File: config.mk
export PLATFORM = asap7
export DESIGN_NAME = share_port_arbiter
export DESIGN_NICKNAME = d
export VERILOG_FILES = /design/src/rtl/share_port_arbiter.sv
export SDC_FILE = /design/constraint.sdc
export NUM_CORES = 1
export LEC_CHECK = 0
export BUFFER_PORTS_ARGS = -buffer_cell BUFx2_ASAP7_75t_R
export CAP_MARGIN = 20
export CORE_MARGIN = 1
export CORE_UTILIZATION = 30
export CORNER = BC
export CTS_CLUSTER_DIAMETER = 25
export DETAILED_ROUTE_END_ITERATION = 6
export GPL_ROUTABILITY_DRIVEN = 0
export PLACE_DENSITY = 0.64
export SETUP_SLACK_MARGIN = 20.0
export SLEW_MARGIN = 5
export SYNTH_ARGS = -nofsm -noshare
export SYNTH_HDL_FRONTEND = slang
export SYNTH_SLANG_ARGS = --single-unit
File: constraint.sdc
# times in ps, capacitances in fF
create_clock -name clk -period 490 [get_ports clk]
set_input_delay 49 -clock clk [delete_from_list [all_inputs] [get_ports clk]]
set_output_delay 49 -clock clk [all_outputs]
set_load 2 [all_outputs]
File: src/rtl/share_port_arbiter.sv
// Round-robin, frame-locked arbiter for the shared-cache write path.
// One source holds the registered shared interface until it signals done or its hold budget runs out.
module share_port_arbiter #(
  parameter  int PORT_NUB   = 4,
  parameter  int DATA_WIDTH = 16,
  parameter  int MAX_HOLD   = 15,
  localparam int WIDTH_SEL  = $clog2(PORT_NUB)
) (
  input  logic                            clk,
  input  logic                            rst_n,
  input  logic [PORT_NUB-1:0]             req,
  input  logic [PORT_NUB-1:0]             in_vaild,
  input  logic [PORT_NUB-1:0]             in_done,
  input  logic [PORT_NUB*WIDTH_SEL-1:0]   in_rx_port,
  input  logic [PORT_NUB*DATA_WIDTH-1:0]  in_data,
  output logic [PORT_NUB-1:0]             grant,
  output logic                            out_vaild,
  output logic [WIDTH_SEL-1:0]            out_rx_port,
  output logic [WIDTH_SEL-1:0]            out_tx_port,
  output logic [DATA_WIDTH-1:0]           out_data,
  output logic                            busy,
  output logic                            timeout_err
);

  localparam int CNT_W = $clog2(MAX_HOLD + 1);

  typedef enum logic [1:0] {
    IDLE    = 2'd0,
    BUSY    = 2'd1,
    RELEASE = 2'd2
  } state_t;

  state_t                  r_state,       w_state_nxt;
  logic [WIDTH_SEL-1:0]    r_ptr,         w_ptr_nxt;
  logic [WIDTH_SEL-1:0]    r_sel,         w_sel_nxt;
  logic [CNT_W-1:0]        r_hold_cnt,    w_hold_cnt_nxt;
  logic [PORT_NUB-1:0]     r_grant,       w_grant_nxt;
  logic                    r_out_vaild,   w_out_vaild_nxt;
  logic [WIDTH_SEL-1:0]    r_out_rx_port, w_out_rx_port_nxt;
  logic [WIDTH_SEL-1:0]    r_out_tx_port, w_out_tx_port_nxt;
  logic [DATA_WIDTH-1:0]   r_out_data,    w_out_data_nxt;
  logic                    r_timeout_err, w_timeout_err_nxt;
  logic [WIDTH_SEL-1:0]    w_winner;
  logic [WIDTH_SEL-1:0]    w_sel_inc;

  // Scan from the highest offset down so the requester closest to r_ptr is assigned last and wins.
  always_comb begin
    w_winner = r_ptr;
    for (int i = PORT_NUB - 1; i >= 0; i--) begin
      if (req[(int'(r_ptr) + i) % PORT_NUB])
        w_winner = WIDTH_SEL'((int'(r_ptr) + i) % PORT_NUB);
    end
  end

  assign w_sel_inc = (r_sel == WIDTH_SEL'(PORT_NUB - 1)) ? '0 : r_sel + 1'b1;

  always_comb begin
    // NOTE: every next-state value gets a default first so no path through the case infers a latch.
    w_state_nxt       = r_state;
    w_ptr_nxt         = r_ptr;
    w_sel_nxt         = r_sel;
    w_hold_cnt_nxt    = r_hold_cnt;
    w_grant_nxt       = r_grant;
    w_out_vaild_nxt   = 1'b0;
    w_out_rx_port_nxt = '0;
    w_out_tx_port_nxt = '0;
    w_out_data_nxt    = '0;
    w_timeout_err_nxt = 1'b0;

    unique case (r_state)
      IDLE: begin
        if (|req) begin
          w_grant_nxt    = PORT_NUB'(1) << w_winner;
          w_sel_nxt      = w_winner;
          w_hold_cnt_nxt = '0;
          w_state_nxt    = BUSY;
        end
      end
      BUSY: begin
        w_hold_cnt_nxt = r_hold_cnt + 1'b1;
        if (in_vaild[r_sel]) begin
          w_out_vaild_nxt   = 1'b1;
          w_out_rx_port_nxt = in_rx_port[int'(r_sel)*WIDTH_SEL +: WIDTH_SEL];
          w_out_tx_port_nxt = r_sel;
          w_out_data_nxt    = in_data[int'(r_sel)*DATA_WIDTH +: DATA_WIDTH];
        end
        // Done takes priority: a frame ending exactly on its last allowed cycle is not an error.
        if (in_done[r_sel] || (r_hold_cnt == CNT_W'(MAX_HOLD))) begin
          w_state_nxt       = RELEASE;
          w_grant_nxt       = '0;
          w_ptr_nxt         = w_sel_inc;
          w_hold_cnt_nxt    = '0;
          w_timeout_err_nxt = ~in_done[r_sel];
        end
      end
      RELEASE: w_state_nxt = IDLE;
      default: w_state_nxt = IDLE;
    endcase
  end

  always_ff @(posedge clk or negedge rst_n) begin
    if (!rst_n) begin
      r_state       <= IDLE;
      r_ptr         <= '0;
      r_sel         <= '0;
      r_hold_cnt    <= '0;
      r_grant       <= '0;
      r_out_vaild   <= 1'b0;
      r_out_rx_port <= '0;
      r_out_tx_port <= '0;
      r_out_data    <= '0;
      r_timeout_err <= 1'b0;
    end else begin
      // NOTE: non-blocking assignments keep every register updating from pre-edge values.
      r_state       <= w_state_nxt;
      r_ptr         <= w_ptr_nxt;
      r_sel         <= w_sel_nxt;
      r_hold_cnt    <= w_hold_cnt_nxt;
      r_grant       <= w_grant_nxt;
      r_out_vaild   <= w_out_vaild_nxt;
      r_out_rx_port <= w_out_rx_port_nxt;
      r_out_tx_port <= w_out_tx_port_nxt;
      r_out_data    <= w_out_data_nxt;
      r_timeout_err <= w_timeout_err_nxt;
    end
  end

  assign grant       = r_grant;
  assign out_vaild   = r_out_vaild;
  assign out_rx_port = r_out_rx_port;
  assign out_tx_port = r_out_tx_port;
  assign out_data    = r_out_data;
  assign busy        = (r_state != IDLE);
  assign timeout_err = r_timeout_err;

endmodule

==> run_results.csv, run 1 <==
group,metric,value,unit
floorplanning,die_y,12.53,um
timing,fin_crit,274.6,ps
timing,slew_headroom,0.6247,
yosys,avgSynthCellArea,0.1280,um2
drt,route.m3.wl,331,um
timing,fin_skew,3.592,ps
place,port_buffers,112,
layout,layout_common_cells,"117 x BUFx2, 45 x AO21x1, 44 x AND2x2",
yosys,ys_seq_elements,36,
place,place_area,44.16,um2
drt,wl_m4,92,um
yosys,syn_inst,260,
pwr,ir_drop,3527,uV
worst_setup_path,worstSetupEndpointType,"flop",
global_routing,grt_pass1_vias,2729,
yosys,synthDistinctLibCells,27,
floorplanning,pin_count,113,
pwr,p_total,0.7029,mW
drt,wl_per_cell,1.597,um
layout,nets,486,
clock_network,cts_max_path_buffers,2,
clock_network,clk_pin_slew_worst_paths,27,ps
pwr,power_density,15610,mW/mm2
drt,route.detailed.drc,0,
worst_setup_path,worstRegToRegCells,6,
place,dp_hpwl,624.9,um
layout,final_common_cell,"BUFx2",
drt,drtAntennaViolNets,0,
floorplanning,die_w,12.53,um
layout,diodes,0,
worst_setup_path,cp_max_fo,44,
layout,drive_gt1_frac,0.5461,
timing,setup_violations,0,
clock_network,cts_hold_buf,0,
layout,area_growth,35.30,%
timing,worst_pin_slew,120.1,ps
drt,vias,2659,
floorplanning,dieArea,157.1,um2
yosys,synth_top_area_frac,0.4100,
drt,wirelength,762,um
clock_network,clock_latency,39,ps
place,dp_cells,469,
yosys,yosysSeqAreaShare,0.4100,
clock_network,cts_root_buf,"BUFx2",
floorplanning,start_util,0.3097,
drt,drtIter0Drc,85,
clock_network,numCtsBuffers,5,
layout,post-route-cell-area,45.04,um2
drt,wl_m2,284,um
floorplanning,num_rows,38,
worst_setup_path,cp.required,528,ps
global_routing,grt_max_degree,45,
run_status,status,"complete, no violations",
global_routing,grt_pass1_wl,1200,um
worst_setup_path,worstSetupStartpointType,"flop",
global_routing,grtUsageTotal,0.06020,
floorplanning,coreArea,107.5,um2
drt,routed_via_density,5.574,
yosys,yosys_warnings,1,
clock_network,cts_sinks,36,
yosys,synthTopCellsByArea,"DFFASRHQNx1 41%, AO21x1 12%, AND2x2 12%",
clock_network,cts_resized,0,
worst_setup_path,arrival,313,ps
pwr,p_leak,23.38,nW
layout,fillers,565,
job,cap_violations,0,
drt,drt_pass1_iterations,2,
global_routing,grt_overflow_total,0,
timing,clock.fmax,3.641,GHz
clock_network,cts_max_level,2,
layout,finalNonFillerCells,477,
worst_hold_path,hold_path.class,"in -> async",
yosys,yosysTopAreaCell,"DFFASRHQNx1",
timing,slew_viol_final,0,
timing,hold_viol_final,0,
timing,fin_crit_sh,0.5604,
clock_network,postCtsSetupBuffers,0,
clock_network,cts_tree,"done",
worst_setup_path,worstSetupPathType,"reg -> reg",
timing,rsz0062_at_grt,"false",
yosys,syn_area,33.29,um2
timing,tns,0,ps
## registers in the layout (all words and copies together), names as in the netlist, 2 cells and up
signal	cells
out_data	16
grant	4
r_hold_cnt	4
out_rx_port	2
out_tx_port	2
r_ptr	2
r_sel	2
r_state	2
## cell type report
class	count	area (um2)	share of cell area
tap	76	2.216	0.04921
sequential	36	13.65	0.3030
inverter	38	1.750	0.03885
multi-input combinational	170	16.72	0.3713
clock buffer	7	0.7727	0.01716
clock inverter	1	0.1021	0.002266
timing repair buffer	113	8.252	0.1832
tie	36	1.575	0.03496
## report_power, final
part	total [mW]	switching [mW]	leakage, nW	internal, mW
Sequential	0.202	0.0371	3.86	0.165
Clock	0.0776	0.0392	0.680	0.0384
Combinational	0.424	0.195	18.8	0.228
Total	0.703	0.271	23.4	0.431
## worst max-delay path: stages (launching register included)
cell and delay [ps]:
DFFASRHQNx1 43, BUFx3 37, INVx2 56, AO21x1 30, OR2x2 16, OA211x2 40, OA211x2 38
## kinds of logic after synthesis
group | after synthesis | synth area share
simple gates | 85 | 0.2339
compound gates | 83 | 0.2589
buf+inv | 53 | 0.08629
flops | 36 | 0.4100
xor+xnor | 2 | 0.009636
other cells | 1 | 0.001314
## synth_stat cells
master / instances
AND3x1: 6
NOR2x2: 2
INVx4: 1
NAND2x1: 6
AND5x2: 1
BUFx2: 13
INVx2: 3
AO32x1: 5
AO211x2: 1
AOI221x1: 1
OAI21x1: 1
OR4x1: 2
AND2x2: 44
DFFASRHQNx1: 36
BUFx3: 2
OA21x2: 3
OR2x2: 20
AOI21x1: 3
AO22x1: 2
AOI211x1: 1
NOR2x1: 2
INVx1: 34
OR3x1: 2
OA211x2: 21
XNOR2x2: 2
TIEHIx1: 1
AO21x1: 45
## final timing paths
| path | slack (ps) | from | endpoint |
|---|---|---|---|
| worst max-delay path | 215 | r_sel[0]$_DFFE_PN0P_ | out_data[7]$_DFF_PN0_ |
| worst min-delay path | 27 | rst_n | out_tx_port[1]$_DFF_PN0_ |
| worst max register to register | 215 | r_sel[0]$_DFFE_PN0P_ | out_data[7]$_DFF_PN0_ |
| worst min register to register | 47 | grant[1]$_DFFE_PN0P_ | grant[1]$_DFFE_PN0P_ |
| max in group asynchronous | 438 | rst_n | r_ptr[0]$_DFFE_PN0P_ |
| min in group clk | 34 | in_vaild[3] | out_tx_port[1]$_DFF_PN0_ |
## stage by stage
step / utilization / hold slack, ps / worst slack (ps)
global placement: 0.4109 / 46.44 / 220.3
detailed placement: 0.4109 / 46.61 / 218.7
finish: 0.4190 / 27.10 / 215.4
CTS: 0.4190 / 29.08 / 215.5
global route: 0.4190 / 29.28 / 200.2
floorplan: - / 32.10 / 304.5
## routing by layer
metal / part of all wire / up-vias / track usage
M6: 0 / 0 / 0
M7: 0 / - / 0
M2: 0.37 / 1330 / 0.1268
M1: - / 1104 / -
M4: 0.12 / 56 / 0.03464
M5: 0.071 / 0 / 0.02450
M3: 0.43 / 169 / 0.1123
(Power assumes the default switching activity.)
==> run 2: changes to the inputs <==
ABC_AREA = 1   (was default)
PLACE_DENSITY = 0.65   (was 0.64)
clock period = 250 ps   (was 490 ps; I/O delays follow)
==> run 2 against run 1 <==
  * The run now ends with hold timing unresolved
  * Die area rose by 10%
  * Total power grew 140%
  * Via count rose by 11%
  * Critical path type unchanged
  * Cell area increased by 10%
  * Critical endpoint is now r_hold_cnt[2]$_DFFE_PN0P_
  * Utilization decreased by 1.6 points
  * Worst setup slack got worse by 180 ps
  * Hold slack got worse by 29 ps
  * Largest cell class unchanged
  * Sequential share of layout area fell by 2.8 points
  * Sequential power grew 80%
  * Clock power is 88% higher
  * Routed wire length up 13%
==> run_results.csv, run 2 <==
group,metric,value,unit
yosys,ys_seq_elements,36,
worst_setup_path,r2r-end,"r_hold_cnt[2]$_DFFE_PN0P_",
layout,diodes,0,
place,place_area,48.80,um2
floorplanning,coreArea,123.1,um2
timing,slew_viol_final,0,
pwr,p_comb_frac,0.697,
pwr,p_total,1.680,mW
job,cap_violations,0,
pwr,p_sw,0.7501,mW
layout,layout_common_cells,"114 x BUFx2, 67 x OA21x2, 46 x INVx1",
clock_network,cts_root_buf,"BUFx4",
timing,fin_skew,2.086,ps
layout,fin_util,0.4030,
clock_network,cts_hold_buf,0,
layout,fillers,638,
place,pre_cts_ws,36.08,ps
worst_setup_path,cp.required,277,ps
timing,finalWorstSetupSlack,32.81,ps
drt,drt_pass1_iterations,3,
floorplanning,start_util,0.3036,
worst_setup_path,r2r-start,"r_sel[0]$_DFFE_PN0P_",
floorplanning,die_y,13.16,um
timing,hold_viol_final,1,
pwr,p_leak,24.44,nW
floorplanning,die_w,13.16,um
clock_network,numCtsBuffers,5,
drt,wirelength,861,um
timing,slew_headroom,0.6067,
global_routing,grt_pass1_wl,1415,um
clock_network,cts_max_level,2,
yosys,synthDistinctLibCells,32,
floorplanning,pin_count,113,
yosys,yosysTopAreaCell,"DFFASRHQNx1",
pwr,ir_drop,7100,uV
layout,nets,523,
global_routing,grt_max_degree,37,
yosys,synth-main-ff-cell,"DFFASRHQNx1",
pwr,power.internal,0.9300,mW
clock_network,cts_sinks,36,
worst_setup_path,cp_max_fo,29,
drt,drtIter0Drc,17,
yosys,yosysSeqAreaShare,0.3651,
timing,fin_hold_ws,-2.308,ps
place,dp_cells,512,
layout,largest_register_ffs,16,
layout,finalNonFillerCells,520,
drt,wl_per_cell,1.656,um
drt,drtAntennaViolNets,0,
worst_setup_path,rrSetupSlack,33,ps
yosys,yosys-top-cells-count,"67 x OA21x2, 46 x INVx1, 36 x DFFASRHQNx1",
clock_network,cts_tree,"done",
drt,route.detailed.drc,0,
clock_network,cts_max_path_buffers,2,
worst_hold_path,hold_path.class,"in -> async",
yosys,synth.most_common_cell,"OA21x2",
worst_setup_path,worstSetupEndpointType,"flop",
run_status,violations,"hold timing",
global_routing,grtUsageTotal,0.06152,
pwr,p_seq_frac,0.216,
clock_network,clock_latency,41,ps
layout,drive_gt1_frac,0.5183,
timing,tns,0,ps
global_routing,grt_overflow_total,0,
floorplanning,num_rows,41,
floorplanning,dieArea,173.2,um2
clock_network,cts_resized,0,
run_status,status,"finished with violations",
layout,post-route-cell-area,49.63,um2
drt,vias,2961,
yosys,synthTopCellsByArea,"DFFASRHQNx1 37%, OA21x2 18%, INVx1 5.4%",
global_routing,grt_pass1_vias,3098,
timing,setup_violations,0,
clock_network,clk_pin_slew_worst_paths,17,ps
worst_setup_path,worstSetupStartpointType,"flop",
yosys,avgSynthCellArea,0.1289,um2
yosys,syn_area,37.38,um2
pwr,power_density,33850,mW/mm2
place,port_buffers,112,
layout,final_common_cell,"BUFx2",
yosys,synthArstFlopShare,1.000,
timing,worst_pin_slew,125.9,ps
worst_setup_path,worstRegToRegCells,8,
worst_setup_path,worstSetupPathType,"reg -> reg",
timing,fin_crit_sh,0.8688,
pwr,power.share.clock,0.087,
yosys,yosys_warnings,1,
timing,rsz0062_at_grt,"false",
layout,area_growth,32.76,%
worst_setup_path,arrival,244,ps
timing,clock.fmax,4.604,GHz
clock_network,postCtsSetupBuffers,0,
pwr,p_sw_frac,0.4465,
yosys,syn_inst,290,
timing,fin_crit,217.2,ps
drt,routed_via_density,5.694,
yosys,synth_top_area_frac,0.3651,
place,dp_hpwl,726.1,um
## run 2: cell count changes in the layout (fill, tap and decap cells not counted), sizes merged, moves of 15 or more
cell / delta
NOR2: +20
OA21: +64
OA211: -20
OR2: -20
AO21: -24
OAI21: +15
AND2: -31
## run 2: cells by family after synthesis
logic type	after synthesis	share of synthesized area
AO/OA/AOI/OAI	125	0.3530
buffers and inverters	64	0.09867
AND/OR/NAND/NOR	61	0.1689
flip-flops	36	0.3651
XOR/XNOR	3	0.01326
other	1	0.001170
## run 2: cell type report
class,count,area [um2],area share
Tap cell,82,2.391,0.04818
Tie cell,36,1.575,0.03173
Sequential cell,36,13.65,0.2750
Multi-Input combinational cell,189,20.00,0.4031
Clock buffer,8,0.8311,0.01675
Timing Repair Buffer,120,8.981,0.1810
Inverter,49,2.202,0.04436
## run 2: metal layers
metal  GRT usage  up-vias  routed length, um
M6             0        0                  0
M3        0.1168      168                393
M2        0.1226     1529                309
M7             0        -                  0
M5       0.02897        0                 59
M1             -     1203                  -
M4       0.03611       61                 99
## run 2: worst max-delay path, stage by stage, from the launching register on
cell and delay, ps:
DFFASRHQNx1 52, BUFx6f 26, AOI21x1 13, OAI21x1 15
AOI21x1 25, NAND2x2 17, AND2x4 22, AO21x2 21
NOR2x2 7
## run 2: how the worst max path moves through the flow
| stage | start | endpoint | slack, ps | cells after the start |
|---|---|---|---|---|
| floorplan | r_ptr[0]$_DFFE_PN0P_ | grant[3]$_DFFE_PN0P_ | 58 | 10 |
| global placement | r_sel[0]$_DFFE_PN0P_ | r_hold_cnt[2]$_DFFE_PN0P_ | 38 | 8 |
| detailed placement | r_ptr[0]$_DFFE_PN0P_ | grant[3]$_DFFE_PN0P_ | 36 | 10 |
| CTS | r_ptr[0]$_DFFE_PN0P_ | grant[3]$_DFFE_PN0P_ | 33 | 10 |
| global route | r_sel[0]$_DFFE_PN0P_ | r_hold_cnt[2]$_DFFE_PN0P_ | 25 | 8 |
| finish | r_sel[0]$_DFFE_PN0P_ | r_hold_cnt[2]$_DFFE_PN0P_ | 33 | 8 |
## run 2: power by group through the flow
stage / clock [mW] / sequential (mW) / combinational [mW]
4_1_cts: 0.148 / 0.364 / 1.18
2_1_floorplan: 0 / 0.353 / 1.03
6_report: 0.146 / 0.363 / 1.17
5_1_grt: 0.153 / 0.368 / 1.23
3_5_place_dp: 0 / 0.369 / 1.18
3_3_place_gp: 0 / 0.368 / 1.17
==> run 3: changes to the inputs <==
CELL_PAD_IN_SITES_DETAIL_PLACEMENT = 0   (was default)
CELL_PAD_IN_SITES_GLOBAL_PLACEMENT = 1   (was default)
PLACE_DENSITY = 0.79   (was 0.65)
REMOVE_ABC_BUFFERS = 1   (was default)
==> run 3 against run 2 <==
  * The run now ends clean
  * Sequential share of layout area increased by 0.17 points
  * Clock skew about the same
  * Cell area decreased by 0.62%
  * Sequential cell count unchanged
  * Clock-buffer cell count decreased by 2
  * Cell count decreased by 0.77%
  * Sequential power decreased by 2%
  * Routed wire length decreased by 5.8%
  * Largest power group unchanged
  * Clock power increased by 3%
  * Hold slack improved by 2.5 ps
  * First-iteration DRC count increased by 120%
  * Total power decreased by 0.93%
==> run_results.csv, run 3 (synthesis results as in run 2) <==
group,metric,value,unit
drt,route.detailed.drc,0,
layout,area_growth,31.94,%
floorplanning,die_w,13.16,um
layout,nets,520,
layout,diodes,0,
timing,setup_violations,0,
timing,fin_hold_ws,0.2114,ps
pwr,p_comb_frac,0.695,
run_status,status,"complete, no violations",
timing,worst_pin_slew,121.2,ps
timing,fin_crit_sh,0.8626,
floorplanning,pin_count,113,
worst_setup_path,worstSetupStartpointType,"flop",
timing,clock.fmax,4.637,GHz
floorplanning,start_util,0.3036,
layout,final_common_cell,"BUFx2",
clock_network,clock_latency,41,ps
drt,drtIter0Drc,37,
worst_setup_path,cp_max_fo,19,
timing,fin_skew,2.076,ps
floorplanning,num_rows,41,
clock_network,cts_tree,"done",
pwr,p_leak,24.22,nW
floorplanning,die_y,13.16,um
layout,regArea,13.65,um2
worst_setup_path,worstSetupPathType,"reg -> reg",
worst_hold_path,hold_path.class,"in -> async",
layout,drive_gt1_frac,0.5161,
timing,slew_headroom,0.6213,
drt,drtAntennaViolNets,0,
floorplanning,coreArea,123.1,um2
drt,wl_per_cell,1.572,um
global_routing,grt_max_degree,47,
worst_setup_path,arrival,244,ps
worst_setup_path,worstSetupEndpointType,"flop",
clock_network,numCtsBuffers,5,
pwr,power.internal,0.9182,mW
worst_setup_path,cp.required,278,ps
timing,hold_viol_final,0,
timing,slew_viol_final,0,
layout,fillers,667,
pwr,p_sw_frac,0.4484,
clock_network,cts_root_buf,"BUFx4",
clock_network,postCtsSetupBuffers,0,
clock_network,clk_pin_slew_worst_paths,16,ps
global_routing,grt_pass1_vias,3007,
place,dp_hpwl,685.1,um
pwr,p_seq_frac,0.214,
pwr,p_total,1.665,mW
place,port_buffers,112,
drt,vias,2835,
global_routing,grt_pass1_wl,1344,um
floorplanning,dieArea,173.2,um2
layout,post-route-cell-area,49.32,um2
layout,layout_common_cells,"112 x BUFx2, 67 x OA21x2, 45 x INVx1",
drt,routed_via_density,5.494,
drt,drt_pass1_iterations,2,
pwr,p_sw,0.7464,mW
timing,fin_crit,215.7,ps
layout,multiInputGateArea,20.00,um2
pwr,power_density,33750,mW/mm2
clock_network,cts_max_level,2,
clock_network,cts_max_path_buffers,2,
timing,rsz0062_at_grt,"false",
clock_network,cts_hold_buf,0,
job,cap_violations,0,
place,place_area,48.48,um2
pwr,power.share.clock,0.091,
drt,wirelength,811,um
layout,fin_util,0.4005,
global_routing,grtUsageTotal,0.05853,
clock_network,cts_sinks,36,
layout,largest_register_ffs,16,
pwr,ir_drop,7889,uV
global_routing,grt_overflow_total,0,
## run 3: cell types whose count changed in the layout (fill, tap and decap cells not counted)
cell    delta
INVx1      -1
BUFx12     +1
INVx4      +1
BUFx8      -1
INVx2      +1
BUFx3      -2
BUFx2      -2
BUFx6f     -1
## run 3: cell type report
cell class	count	area share
flip-flops and latches	36	0.2767
clock inverters	1	0.001774
inverters	49	0.04493
well taps	82	0.04848
clock buffers	6	0.01508
repair buffers	117	0.1756
multi-input cells	189	0.4056
tie cells	36	0.03192
## run 3: worst paths after layout
check                      slack, ps  depth (start not counted)                        end                      start
setup / recovery                  34                          6      out_data[3]$_DFF_PN0_       r_sel[1]$_DFFE_PN0P_
hold / removal                   0.2                          1      timeout_err$_DFF_PN0_                      rst_n
setup reg to reg                  34                          6      out_data[3]$_DFF_PN0_       r_sel[1]$_DFFE_PN0P_
hold reg to reg                   41                          1  r_hold_cnt[0]$_DFFE_PN0P_  r_hold_cnt[0]$_DFFE_PN0P_
max in group asynchronous        223                          1      out_data[7]$_DFF_PN0_                      rst_n
min in group clk                   6                          3   out_rx_port[0]$_DFF_PN0_              in_rx_port[6]
## run 3: timing repair
item / 4_1_cts / 5_1_grt
setup endpoints to repair: 0 / 5
hold endpoints to repair: 0 / 0
gates resized for setup: 0 / 1
## run 3: metrics by stage
step                      setup WS [ps]  std cells  TNS (ps)
after CTS                         28.23        516         0
after global routing              25.08        516         0
after floorplan                  -152.8        310     -4150
after global placement            34.86        509         0
final                             34.34        516         0
after detailed placement          31.24        509         0
## run 3: routing by layer
| metal | share of wire | wire, um | global-route usage | up-vias |
|---|---|---|---|---|
| M7 | 0 | 0 | 0 | - |
| M6 | 0 | 0 | 0 | 0 |
| M5 | 0.068 | 55 | 0.02591 | 0 |
| M4 | 0.13 | 109 | 0.04338 | 54 |
| M3 | 0.46 | 370 | 0.1114 | 168 |
| M2 | 0.34 | 276 | 0.1096 | 1418 |
| M1 | - | - | - | 1195 |
## run 3: power groups by stage
stage	clock [mW]	combinational, mW	sequential (mW)
floorplan	0	0.905	0.424
global placement	0	1.16	0.362
detailed placement	0	1.17	0.362
CTS	0.153	1.17	0.357
global route	0.159	1.22	0.361
finish	0.151	1.16	0.356
## run 3: critical path, stage by stage (launching register included)
cell and delay, ps:
DFFASRHQNx1 71, BUFx3 35, OAI21x1 12, AO21x1 17
AO21x2 24, INVx3 19, AO22x1 20
